[config.mk]
export PLATFORM = asap7
export DESIGN_NAME = countdown_timer
export DESIGN_NICKNAME = d
export VERILOG_FILES = /design/src/rtl/countdown_timer.sv
export SDC_FILE = /design/constraint.sdc
export NUM_CORES = 1
export LEC_CHECK = 0
export ABC_AREA = 1
export BUFFER_PORTS_ARGS = -buffer_cell BUFx2_ASAP7_75t_R
export CORE_UTILIZATION = 40
export CORNER = WC
export DETAILED_ROUTE_END_ITERATION = 7
export HOLD_SLACK_MARGIN = 6.0
export SYNTH_ARGS = -nofsm -noshare
export SYNTH_HDL_FRONTEND = slang
export SYNTH_SLANG_ARGS = --single-unit
[constraint.sdc]
# times in ps, capacitances in fF
create_clock -name clk -period 440 [get_ports clk]
set_input_delay 44 -clock clk [delete_from_list [all_inputs] [get_ports clk]]
set_output_delay 44 -clock clk [all_outputs]
set_load 10 [all_outputs]
[src/rtl/countdown_timer.sv]
// BCD MM:SS countdown timer with load/start/stop control.
// Digits cascade s1 -> s10 -> m1 -> m10 through a borrow chain; expiry pulses done.
module countdown_timer (
    input  logic       clk,
    input  logic       reset,
    input  logic       tick,
    input  logic       load,
    input  logic [3:0] ld_m10,
    input  logic [3:0] ld_m1,
    input  logic [3:0] ld_s10,
    input  logic [3:0] ld_s1,
    input  logic       start,
    input  logic       stop,
    output logic [3:0] m10,
    output logic [3:0] m1,
    output logic [3:0] s10,
    output logic [3:0] s1,
    output logic       running,
    output logic       done,
    output logic       load_err
);

    // state   | meaning
    // IDLE    | loaded or reset, waiting for start
    // RUN     | counting down on tick
    // PAUSED  | stopped mid-count, resumable
    // EXPIRED | reached 00:00, only a valid load leaves
    typedef enum logic [1:0] {IDLE, RUN, PAUSED, EXPIRED} state_t;

    state_t     state_q, state_d;
    logic [3:0] m10_q, m1_q, s10_q, s1_q;
    logic [3:0] m10_d, m1_d, s10_d, s1_d;
    logic [3:0] m10_dec, m1_dec, s10_dec, s1_dec;
    logic       done_q, done_d;
    logic       load_err_q, load_err_d;
    logic       b1, b2, b3;
    logic       count_zero, count_one, load_ok;

    always_ff @(posedge clk) begin
        if (reset) begin
            state_q    <= IDLE;
            m10_q      <= 4'd0;
            m1_q       <= 4'd0;
            s10_q      <= 4'd0;
            s1_q       <= 4'd0;
            done_q     <= 1'b0;
            load_err_q <= 1'b0;
        end else begin
            state_q    <= state_d;
            m10_q      <= m10_d;
            m1_q       <= m1_d;
            s10_q      <= s10_d;
            s1_q       <= s1_d;
            done_q     <= done_d;
            load_err_q <= load_err_d;
        end
    end

    // One-tick decrement of the current count through the borrow chain.
    always_comb begin
        b1      = (s1_q == 4'd0);
        s1_dec  = b1 ? 4'd9 : s1_q - 4'd1;
        b2      = b1 && (s10_q == 4'd0);
        s10_dec = b1 ? ((s10_q == 4'd0) ? 4'd5 : s10_q - 4'd1) : s10_q;
        b3      = b2 && (m1_q == 4'd0);
        m1_dec  = b2 ? ((m1_q == 4'd0) ? 4'd9 : m1_q - 4'd1) : m1_q;
        m10_dec = b3 ? m10_q - 4'd1 : m10_q;
    end

    always_comb begin
        count_zero = (m10_q == 4'd0) && (m1_q == 4'd0) && (s10_q == 4'd0) && (s1_q == 4'd0);
        count_one  = (m10_q == 4'd0) && (m1_q == 4'd0) && (s10_q == 4'd0) && (s1_q == 4'd1);
        load_ok    = (ld_m10 <= 4'd9) && (ld_m1 <= 4'd9) && (ld_s10 <= 4'd5) && (ld_s1 <= 4'd9);

        state_d    = state_q;
        m10_d      = m10_q;
        m1_d       = m1_q;
        s10_d      = s10_q;
        s1_d       = s1_q;
        done_d     = 1'b0;
        load_err_d = 1'b0;

        // A load in RUN outranks stop/start/tick, so the whole cycle is a no-op.
        if (load) begin
            if (state_q != RUN) begin
                if (load_ok) begin
                    m10_d   = ld_m10;
                    m1_d    = ld_m1;
                    s10_d   = ld_s10;
                    s1_d    = ld_s1;
                    state_d = IDLE;
                end else begin
                    load_err_d = 1'b1;
                end
            end
        end else if (stop) begin
            if (state_q == RUN) state_d = PAUSED;
        end else if (start && (state_q == IDLE || state_q == PAUSED) && !count_zero) begin
            state_d = RUN;
        end else if (tick && state_q == RUN && !count_zero) begin
            m10_d = m10_dec;
            m1_d  = m1_dec;
            s10_d = s10_dec;
            s1_d  = s1_dec;
            if (count_one) begin
                done_d  = 1'b1;
                state_d = EXPIRED;
            end
        end
    end

    always_comb begin
        running  = (state_q == RUN);
        done     = done_q;
        load_err = load_err_q;
        m10      = m10_q;
        m1       = m1_q;
        s10      = s10_q;
        s1       = s1_q;
    end

endmodule

# Word-level counts from Yosys, hierarchy flattened
# Cells that the tools add are included.
[op_classes]
addsub = 4
n_lt_le_gt_ge = 4
n_eq_ne = 9
mux = 40
n_bitwise = 3
n_reduce_logical = 33
[op_table]
columns = ["op", "count"]
rows = [
  ["$mux W4", 30],
  ["$reduce_and A6 Y1", 3],
  ["$logic_not A4 Y1", 4],
  ["$mux W2", 8],
  ["$sub A4 B1 Y4 const B", 4],
  ["$logic_and A1 B1 Y1", 13],
  ["$le A4 B4 Y1 const B", 3],
  ["$reduce_and A5 Y1", 2],
  ["$reduce_bool A2 Y1", 4],
  ["$reduce_bool A4 Y1", 2],
  ["$ne A2 B1 Y1 const B", 3],
  ["$reduce_or A5 Y1", 1],
  ["$eq A4 B1 Y1 const B", 1],
  ["$le A4 B3 Y1 const B", 1],
  ["$ne A2 B2 Y1 const B", 2],
  ["$ne A3 B2 Y1 const B", 1],
  ["$not A1 Y1", 3],
  ["$reduce_or A3 Y1", 1],
  ["$eq A2 B1 Y1 const B", 1],
  ["$eq A2 B2 Y1 const B", 1],
  ["$logic_not A2 Y1", 1],
  ["$mux W1", 2],
  ["$logic_not A1 Y1", 1],
  ["$logic_or A1 B1 Y1", 1],
]
[totals]
ff_bits = 20
inputBits = 22
out_inout_bits = 19
wordCells = 100

# Longest topological paths before layout
# Gate-level depths: netlist (run 1).
[logic_depth]
depth_word = 10
ltp_mapped = 9
ltp_nobuf = 9

# Worst setup path before layout (run 1)
# OpenSTA, ideal clock, no wires.
[synth_timing]
path_type = "reg2reg"
from = "register s1_q[0], in the netlist s1[0]"
to = "register state_q[1]"
arrival_time_ps = 409.0
required_time_ps = 410.2
setup_slack_ps = 1.2
path_stages_with_launch = 10
n_path_buf = 0
period_less_slack_ps = 438.8
path_cell_list = "DFFHQNx1 > INVx1 > NAND2x1 > NOR2x1 > AND2x2 > NAND2x1 > NOR2x1 > OAI21x1 > AND2x2 > NOR2x1"
[synth_between]
elab_chain_len = 7
[synth_rtl]
columns = ["element", "line_no", "text"]
rows = [
  ["start, declared", "31", "logic [3:0] m10_q, m1_q, s10_q, s1_q;"],
  ["start signal, assigned", "45", "s1_q <= 4'd0;"],
  ["start signal, assigned", "53", "s1_q <= s1_d;"],
  ["$logic_not A4 Y1", "71", "count_zero = (m10_q == 4'd0) && (m1_q == 4'd0) && (s10_q == 4'd0) && (s1_q == 4'd0);"],
  ["$logic_and A1 B1 Y1", "71", ""],
  ["$logic_not A1 Y1", "98, 100", ""],
  ["$logic_and A1 B1 Y1", "98", "end else if (start && (state_q == IDLE || state_q == PAUSED) && !count_zero) begin"],
  ["$mux W2", "98", ""],
  ["$mux W2", "96", "end else if (stop) begin"],
  ["$mux W2", "84", "if (load) begin"],
  ["end signal, assigned", "49", "state_q <= state_d;"],
  ["end, declared", "30", "state_t state_q, state_d;"],
]
# Parallel ways exist; a longest one is shown, timed or not.
# A chain may end at the register's enable or synchronous reset.

# Worst setup path in the final report (run 1)
[layout_timing]
from = "register m1_q[0], in the netlist m1[0]"
to = "register s1_q[3], in the netlist s1[3]"
[layout_between]
elab_chain_len = 8
[layout_rtl]
columns = ["element", "line_no", "text"]
rows = [
  ["start, declared", "31", ""],
  ["start signal, assigned", "51", "m1_q <= m1_d;"],
  ["$logic_not A4 Y1 *", "71", ""],
  ["$logic_and A1 B1 Y1 * (3 in series)", "71", ""],
  ["$logic_not A1 Y1 *", "98, 100", ""],
  ["$logic_and A1 B1 Y1 (on tied branches)", "98, 100", ""],
  ["$ne A2 B2 Y1 (no source line) / $reduce_bool A2 Y1 (equally long branches)", "-", ""],
  ["$reduce_and A5 Y1 (no source line) *", "-", ""],
]
# Every way passes the cells marked *; elsewhere a longest branch is shown, timed or not.

==> results of run 1 <==
[how the worst max path moves through the flow]
stage | slack (ps) | end | depth (start not counted)
floorplan | 1 | state_q[1] | 9
global placement | 22 | m1[1] | 9
detailed placement | 20 | m1[3] | 9
CTS | 9 | m10[3] | 9
global route | 3 | s1[3] | 8
finish | 17 | s1[3] | 8
[layer usage]
metal  wire length [um]  GRT usage  vias to the layer above
M5                   26     0.0278                        0
M4                   37     0.0196                       31
M2                  198      0.145                      975
M3                  219      0.119                       93
M6                    0          0                        0
M1                    -          -                      791
M7                    0          0                        -
[power by group through the flow]
stage / logic [mW] / clock network [mW] / registers (mW)
6_report: 0.0643 / 0.0225 / 0.0490
5_1_grt: 0.0674 / 0.0240 / 0.0492
4_1_cts: 0.0639 / 0.0231 / 0.0490
3_5_place_dp: 0.0638 / 0 / 0.0508
3_3_place_gp: 0.0638 / 0 / 0.0508
2_1_floorplan: 0.0538 / 0 / 0.0512
[sequential cells by signal (all words and copies together), names as in the netlist]
| register | count |
|---|---|
| m1 | 4 |
| m10 | 4 |
| s10 | 4 |
| load_err | 1 |
| s1 | 4 |
| state_q | 2 |
| done | 1 |
[layout by cell type, fill, tap and decap left out, drive strengths merged, types with 3 or more instances in the layout]
master and n:
OAI21 21, OA22 3, OA21 7, NOR2 28, NAND3 11, AO21 15, DFFHQN 20, AND3 4
AND2 10, BUF 57, AOI21 20, INV 33, NAND2 25
[cell type report]
class | count | area, sq um
fill | 348 | 29.3
clock buffer | 4 | 0.335
timing repair buffer | 53 | 3.95
multi-input combinational | 151 | 16.2
sequential | 20 | 5.83
tap | 56 | 1.63
inverter | 33 | 1.46
[cells by family after synthesis]
group / synth area share
AO/OA/AOI/OAI: 0.319
buffers and inverters: 0.0977
flip-flops: 0.238
AND/OR/NAND/NOR: 0.345
[synthesized netlist by cell type]
cell	instances
AND2x2	9
AND2x4	1
AND3x1	4
AND4x1	1
AO21x1	15
AO221x1	2
AO32x1	1
AOI21x1	20
AOI22x1	1
BUFx12f	1
BUFx2	6
BUFx3	1
BUFx6f	1
DFFHQNx1	20
INVx1	32
INVx2	1
NAND2x1	20
NAND2x2	5
NAND3x1	11
NOR2x1	26
NOR2x2	2
NOR3x1	1
OA21x2	7
OA22x2	3
OAI21x1	21
OR3x1	1
[timing repair]
item / in CTS / in global routing
setup buffers: 0 / 5
endpoints found under the setup margin: 0 / 8
gates resized for setup: 0 / 0
[critical path, delay by kind of cell (launching register included)]
| kind | cells | cell delay (ps) |
|---|---|---|
| simple gates | 6 | 241 |
| flops | 1 | 112 |
| compound gates | 2 | 41 |
[metrics by stage]
step,std cells,cell area (sq um),setup WS [ps],utilization
after floorplan,213,24.5,1.16,-
after global placement,308,28.8,21.9,0.489
after detailed placement,308,28.8,19.8,0.489
after CTS,312,29.1,8.55,0.495
after global routing,317,29.5,3.11,0.501
final,317,29.5,17.0,0.501
==> metrics.yaml, run 1 <==
timing:
  hold_viol_final: 0
  finalHoldWorstSlack_ps: 11.4
  maxSlewViolCount: 0
  layout_worst_path_cycle_share: 0.961
  setup-violations-final: 0
  rsz_0062_raised_after_global_routing: "false"
  timing.slew.headroom: 0.508
  fmax_ghz: 2.36
  min_period_ps: 423
  fin_worst_skew_ps: 7.11
  timing.setup.tns_ps: 0
  timing_worst_slew_pin_value_ps: 157
worst_setup_path:
  crit_path_max_fanout: 13
  worstPathRequired_ps: 488
  end_kind: "register"
  worst-endpoint-arrival_ps: 471
  worst-setup-path-type: "register to register"
  regToRegEndpoint: "s1[3]"
  cp_cell_sequence: "NAND2x2 -> NOR2x1 -> AND2x2 -> NAND2x1 -> AOI21x1 -> NOR2x2 -> NAND2x1 -> AOI21x1"
  reg2reg_path_depth: 8
  critPathSlowestCell: "DFFHQNx1"
  worst_r2r_startpoint: "m1[0]"
  source_of_the_critical_timing_path: "m1[0]"
  worst-r2r-setup-slack_ps: 17
  crit_path_max_incr_delay_ps: 112
  worst_setup_path_start_kind: "register"
detailed_routing:
  drt_wl_total_um: 482
  ant_nets: 0
  detail_route.wl_per_cell_um: 1.52
  initialDrtViolationCount: 37
  vias_per_cell: 5.96
  vias: 1890
  detail_route.first_pass.iterations: 2
  remaining_design_rule_violation_count: 0
cts:
  buffer_cell_driving_the_clock_tree_root: "BUFx2"
  clkSinkCount: 20
  clkTransAtPathRegs_ps: 58
  worst_skew_pair.late_latency_ps: 71
  hold_buffers: 0
  h-tree-depth: 1
  tritoncts: "built"
  clk_path_buf_depth: 2
  cts_buffers: 3
synth:
  netlist-cell-type-count: 26
  synth.avg_cell_area_sq_um: 0.115
  synth.largest_area_cell: "DFFHQNx1"
  synth_nets: 235
  ys_ff_latch: 20
  synth_top_cell_area_share: 0.238
  ys_warnings: 1
  postSynthCellCount: 213
  synthTopCellsByArea: "DFFHQNx1 24%, OAI21x1 10%, AOI21x1 9.5%"
  syn_std_cell_area_sq_um: 24.5
  synth_seq_area_share: 0.238
job:
  maxCapViolCount: 0
outcome:
  outcome: "finished clean"
grt:
  grt_pass1_wl_um: 800
  grt_start_max_net_pins: 22
  remaining_global_route_overflow: 0
  first_global_vias: 1794
  groute.usage.overall: 0.0637
layout:
  antenna_cells_inserted: 0
  num-nets-final: 284
  layout-drive-gt1-share: 0.326
  layout-area-overhead-vs-synth_pct: 20.4
place:
  finalWeightedCongestion: 0.512
  place_hpwl_um: 393
  io_buffers: 40
power:
  intPower_mw: 0.0775
  leakage_nw: 324
  pwr-share-seq: 0.361
  max-vdd-ir-drop_v: 0.00133
  pwr-share-clk: 0.165
  p_per_area_nw_per_um2: 4610
  switching_power_mw: 0.0579
  power.total_mw: 0.136
  switching_share: 0.427
  power.share.combinational: 0.474
floorplan:
  floorplan.io_pins: 41
  floorplan.initialDensity: 0.416
  core_sq_um: 58.8
  die-area_sq_um: 96.4
  fp.dieW_um: 9.82
  die_h_um: 9.82
  placement_rows: 28
hold_path:
  worstHoldPathType: "input port to register"
  hold-path-endpoint: "done"
  hold-path-cell-count: 3
  timing.hold.worst.start: "stop"
Power figures use the tool's default switching activity.
==> inputs of run 2 (changes only) <==
--- a/config.mk
+++ b/config.mk
@@ -11,6 +11,8 @@
 export CORNER = WC
 export DETAILED_ROUTE_END_ITERATION = 7
 export HOLD_SLACK_MARGIN = 6.0
+export MAX_ROUTING_LAYER = M5
+export PLACE_DENSITY = 0.73
 export SYNTH_ARGS = -nofsm -noshare
 export SYNTH_HDL_FRONTEND = slang
 export SYNTH_SLANG_ARGS = --single-unit
==> run 2 against run 1 <==
Combinational power is essentially flat. Worst hold slack worse by 0.75 ps. Critical endpoint unchanged. Register-to-register slack about the same. Fmax grew 0.27%. Cell count unchanged. Largest cell class unchanged. Setup slack gained 1.1 ps. Largest power group unchanged. Clock power shrank 9.3%. Die area stayed put. Sequential power hardly changed. Critical path type unchanged.
==> metrics.yaml, run 2 (synthesis results as in run 1) <==
detailed_routing:
  m3WireLength_um: 220
  vias_per_cell: 5.88
  detail_route.wl_per_cell_um: 1.47
  detail_route.first_pass.iterations: 6
  remaining_design_rule_violation_count: 0
  initialDrtViolationCount: 25
  ant_nets: 0
  vias: 1864
  drt_wl_total_um: 466
  m4_length_um: 22
  route.top_layer_used: "M5"
  wirelength_m2_um: 198
worst_setup_path:
  worstPathRequired_ps: 488
  crit_path_max_fanout: 13
  end_kind: "register"
  worst-endpoint-arrival_ps: 470
  cp_cell_sequence: "NAND2x2 -> NOR2x1 -> AND2x2 -> NAND2x1 -> AOI21x1 -> NOR2x2 -> NAND2x1 -> AOI21x1"
  critPathSlowestCell: "DFFHQNx1"
  worst-setup-path-type: "register to register"
  worst_setup_path_start_kind: "register"
  crit_path_max_incr_delay_ps: 112
timing:
  rsz_0062_raised_after_global_routing: "false"
  maxSlewViolCount: 0
  fmax_ghz: 2.37
  hold_viol_final: 0
  timing_worst_slew_pin_value_ps: 152
  setup-violations-final: 0
  min_period_ps: 422
  timing.slew.headroom: 0.526
  fin_worst_skew_ps: 7.06
  timing.setup.tns_ps: 0
  layout_worst_path_cycle_share: 0.959
place:
  io_buffers: 40
  placed_cells_incl_taps: 307
  finalWeightedCongestion: 0.550
  place_hpwl_um: 385
cts:
  clk_path_buf_depth: 2
  cts_buffers: 3
  clkSinkCount: 20
  hold_buffers: 0
  tritoncts: "built"
  clkTransAtPathRegs_ps: 59
  h-tree-depth: 1
  buffer_cell_driving_the_clock_tree_root: "BUFx2"
  post_cts_resized: 0
  worst_skew_pair.late_latency_ps: 72
layout:
  stdcell_count: 317
  antenna_cells_inserted: 0
  num-nets-final: 284
  layout-area-overhead-vs-synth_pct: 20.2
  layout-drive-gt1-share: 0.326
  highest_count_cells_in_the_layout_ignoring_fill_and_taps: "54 x BUFx2, 32 x INVx1, 26 x NOR2x1"
  finalCoreUtilization: 0.500
  final_common_cell: "BUFx2"
floorplan:
  die-area_sq_um: 96.4
  floorplan.initialDensity: 0.416
  die_h_um: 9.82
  placement_rows: 28
  floorplan.io_pins: 41
  core_sq_um: 58.8
  fp.dieW_um: 9.82
grt:
  first_global_vias: 1838
  grt_pass1_wl_um: 783
  groute.usage.overall: 0.0794
  remaining_global_route_overflow: 0
  grt_start_max_net_pins: 19
power:
  max-vdd-ir-drop_v: 0.000960
  leakage_nw: 323
  p_per_area_nw_per_um2: 4550
hold_path:
  worstHoldPathType: "input port to register"
job:
  maxCapViolCount: 0
outcome:
  outcome: "finished clean"
==> run 2: worst max-delay path: cells and delay by family, from the launching register on <==
family	cells	cell delay (ps)
simple gates	6	241
flops	1	112
compound gates	2	42
==> run 2: what timing repair did <==
item,in CTS,in global routing
endpoints found under the setup margin,0,8
hold endpoints to repair,0,0
setup buffers,0,6
==> run 2: area by class of cell <==
| class | instances | area (sq um) |
|---|---|---|
| fillers | 336 | 29.4 |
| multi-input cells | 151 | 16.2 |
| flip-flops and latches | 20 | 5.83 |
| repair buffers | 53 | 3.95 |
| well taps | 56 | 1.63 |
| inverters | 33 | 1.46 |
| clock buffers | 3 | 0.219 |
| clock inverters | 1 | 0.0729 |
==> run 2: report_power, final <==
part	total (mW)	switching [mW]	internal, mW	leakage, nW
logic	0.0642	0.0416	0.0224	266
clock network	0.0204	0.0141	0.00632	3.89
registers	0.0491	0.00269	0.0464	53.0
==> run 2: metal layers <==
metal  GRT usage  vias up
M1             -      791
M2         0.141      967
M3         0.119       78
M4       0.00957       28
M5        0.0273        0
M6             -        0
M7             -        -
==> run 2: worst paths after layout <==
| kind | cells past startpoint | endpoint | start | slack [ps] |
|---|---|---|---|---|
| min | 3 | done | stop | 11 |
| max | 8 | s1[3] | s10[1] | 18 |
| max reg2reg | 8 | s1[3] | s10[1] | 18 |
| min reg2reg | 1 | state_q[0] | state_q[0] | 88 |
==> run 2: per-stage QoR <==
step           setup WS, ps  hold slack [ps]  cell area, sq um  power (mW)
5_1_grt                1.80             10.3              29.4       0.138
3_5_place_dp           18.1             87.9              28.7       0.114
4_1_cts                6.51             8.82              29.0       0.134
3_3_place_gp           21.3             87.1              28.7       0.114
6_report               18.1             10.7              29.4       0.134
2_1_floorplan          1.16             68.4              24.5       0.105
==> inputs of run 3 (changes only) <==
--- a/config.mk
+++ b/config.mk
@@ -7,12 +7,14 @@
 export LEC_CHECK = 0
 export ABC_AREA = 1
 export BUFFER_PORTS_ARGS = -buffer_cell BUFx2_ASAP7_75t_R
+export CELL_PAD_IN_SITES_DETAIL_PLACEMENT = 1
+export CELL_PAD_IN_SITES_GLOBAL_PLACEMENT = 1
 export CORE_UTILIZATION = 40
 export CORNER = WC
 export DETAILED_ROUTE_END_ITERATION = 7
 export HOLD_SLACK_MARGIN = 6.0
 export MAX_ROUTING_LAYER = M5
-export PLACE_DENSITY = 0.73
+export PLACE_DENSITY = 0.88
 export SYNTH_ARGS = -nofsm -noshare
 export SYNTH_HDL_FRONTEND = slang
 export SYNTH_SLANG_ARGS = --single-unit
==> constraint.sdc (replaced) <==
# times in ps, capacitances in fF
create_clock -name clk -period 410 [get_ports clk]
set_input_delay 61.5 -clock clk [delete_from_list [all_inputs] [get_ports clk]]
set_output_delay 61.5 -clock clk [all_outputs]
set_load 10 [all_outputs]
==> run 3 against run 2 <==
Sequential power increased by 6.3%. Clock power shrank 5%. Largest cell class unchanged. Final area rose by 4.4%. Combinational power is 16% higher. Utilization grew 2.2 points.
==> metrics.yaml, run 3 (synthesis results as in run 1) <==
place:
  finalWeightedCongestion: 0.557
  place_worst_setup_slack_ps: 7.59
  place_hpwl_um: 461
  placed_cells_incl_taps: 321
  io_buffers: 40
layout:
  antenna_cells_inserted: 0
  finalCoreUtilization: 0.522
  num-nets-final: 300
  sequential_cell_area_sq_um: 5.83
  n_fill_cell: 462
  layout-drive-gt1-share: 0.370
  highest_count_cells_in_the_layout_ignoring_fill_and_taps: "66 x BUFx2, 31 x INVx1, 25 x NOR2x1"
  multi_input_comb_area_sq_um: 16.3
  final_common_cell: "BUFx2"
  stdcell_count: 332
  layout-area-overhead-vs-synth_pct: 25.4
grt:
  remaining_global_route_overflow: 0
  groute.usage.overall: 0.0925
  grt_pass1_wl_um: 896
  first_global_vias: 1992
  grt_start_max_net_pins: 19
floorplan:
  die_h_um: 9.82
  die-area_sq_um: 96.4
  fp.dieW_um: 9.82
  core_sq_um: 58.8
  floorplan.initialDensity: 0.416
  floorplan.io_pins: 41
  placement_rows: 28
worst_setup_path:
  worst-r2r-setup-slack_ps: 19
  cp_cell_sequence: "NAND2x2 -> NOR2x2 -> AND2x2 -> NAND2x1 -> AOI21x1 -> NOR2x2 -> BUFx3 -> NAND3x1 -> AOI21x1"
  end_kind: "register"
  worst-endpoint-arrival_ps: 438
  reg2reg_path_depth: 9
  worstPathRequired_ps: 457
  worst-setup-path-type: "register to register"
  regToRegEndpoint: "m1[2]"
  crit_path_max_fanout: 5
  worst_setup_path_start_kind: "register"
  crit_path_max_incr_delay_ps: 105
  critPathSlowestCell: "DFFHQNx1"
  worst_r2r_startpoint: "s1[0]"
hold_path:
  hold-path-cell-count: 3
  timing.hold.worst.start: "stop"
  hold-path-endpoint: "done"
  worstHoldPathType: "input port to register"
timing:
  timing_worst_slew_pin_value_ps: 153
  setup-violations-final: 0
  maxSlewViolCount: 0
  hold_viol_final: 0
  layout_worst_path_cycle_share: 0.954
  timing.slew.headroom: 0.522
  min_period_ps: 391
  rsz_0062_raised_after_global_routing: "false"
  timing.setup.tns_ps: 0
  fin_worst_skew_ps: 6.36
  finalWorstSetupSlack_ps: 19.1
  fmax_ghz: 2.56
detailed_routing:
  ant_nets: 0
  detail_route.wl_per_cell_um: 1.67
  drt_wl_total_um: 554
  detail_route.first_pass.iterations: 4
  remaining_design_rule_violation_count: 0
  vias_per_cell: 5.90
  vias: 1958
  initialDrtViolationCount: 36
power:
  max-vdd-ir-drop_v: 0.00108
  p_per_area_nw_per_um2: 4750
  leakage_nw: 351
  power.total_mw: 0.146
cts:
  clkSinkCount: 20
  worst_skew_pair.late_latency_ps: 69
  tritoncts: "built"
  clk_path_buf_depth: 2
  buffer_cell_driving_the_clock_tree_root: "BUFx2"
  h-tree-depth: 1
  clkTransAtPathRegs_ps: 50
  hold_buffers: 0
  cts_buffers: 3
outcome:
  outcome: "finished clean"
job:
  maxCapViolCount: 0
run 3: worst max-delay path by stage:
stage / startpoint / to
6_report: s1[0] / m1[2]
5_1_grt: m10[0] / m10[2]
4_1_cts: s10[1] / m10[3]
3_5_place_dp: s10[1] / s10[3]
3_3_place_gp: s1[0] / s10[3]
2_1_floorplan: s1[0] / state_q[1]
run 3: power breakdown:
group          switching [mW]  leakage (nW)  internal (mW)
Sequential            0.00239          53.0         0.0497
Clock                  0.0133          2.83        0.00594
Combinational          0.0470           295         0.0269
Total                  0.0627           351         0.0826
run 3: timing repair:
action / CTS / global route
setup buffers: 0 / 8
setup endpoints to repair: 0 / 13
resized for setup: 0 / 1
run 3: worst max-delay path: cells and delay by family, from the launching register on:
kind | cells | cell delay [ps]
flops | 1 | 105
simple gates | 6 | 179
buf+inv | 1 | 41
compound gates | 2 | 42
run 3: final cells by class:
type	instances	share of cell area
Clock buffer	3	0.00713
Tap cell	56	0.0532
Timing Repair Buffer	69	0.171
Multi-Input combinational cell	151	0.531
Sequential cell	20	0.190
Inverter	33	0.0480
run 3: stage by stage:
stage | cell area (sq um) | hold WS, ps
6_report | 30.7 | 35.5
5_1_grt | 30.7 | 31.7
4_1_cts | 29.9 | 33.7
3_5_place_dp | 29.7 | 105
3_3_place_gp | 29.7 | 102
2_1_floorplan | 24.5 | 83.7
run 3: layer usage:
layer	up-vias	routed length [um]	GRT usage
M7	-	0	-
M6	0	0	-
M5	0	22	0.0260
M4	24	32	0.0150
M3	79	275	0.151
M2	1033	223	0.151
M1	822	-	-
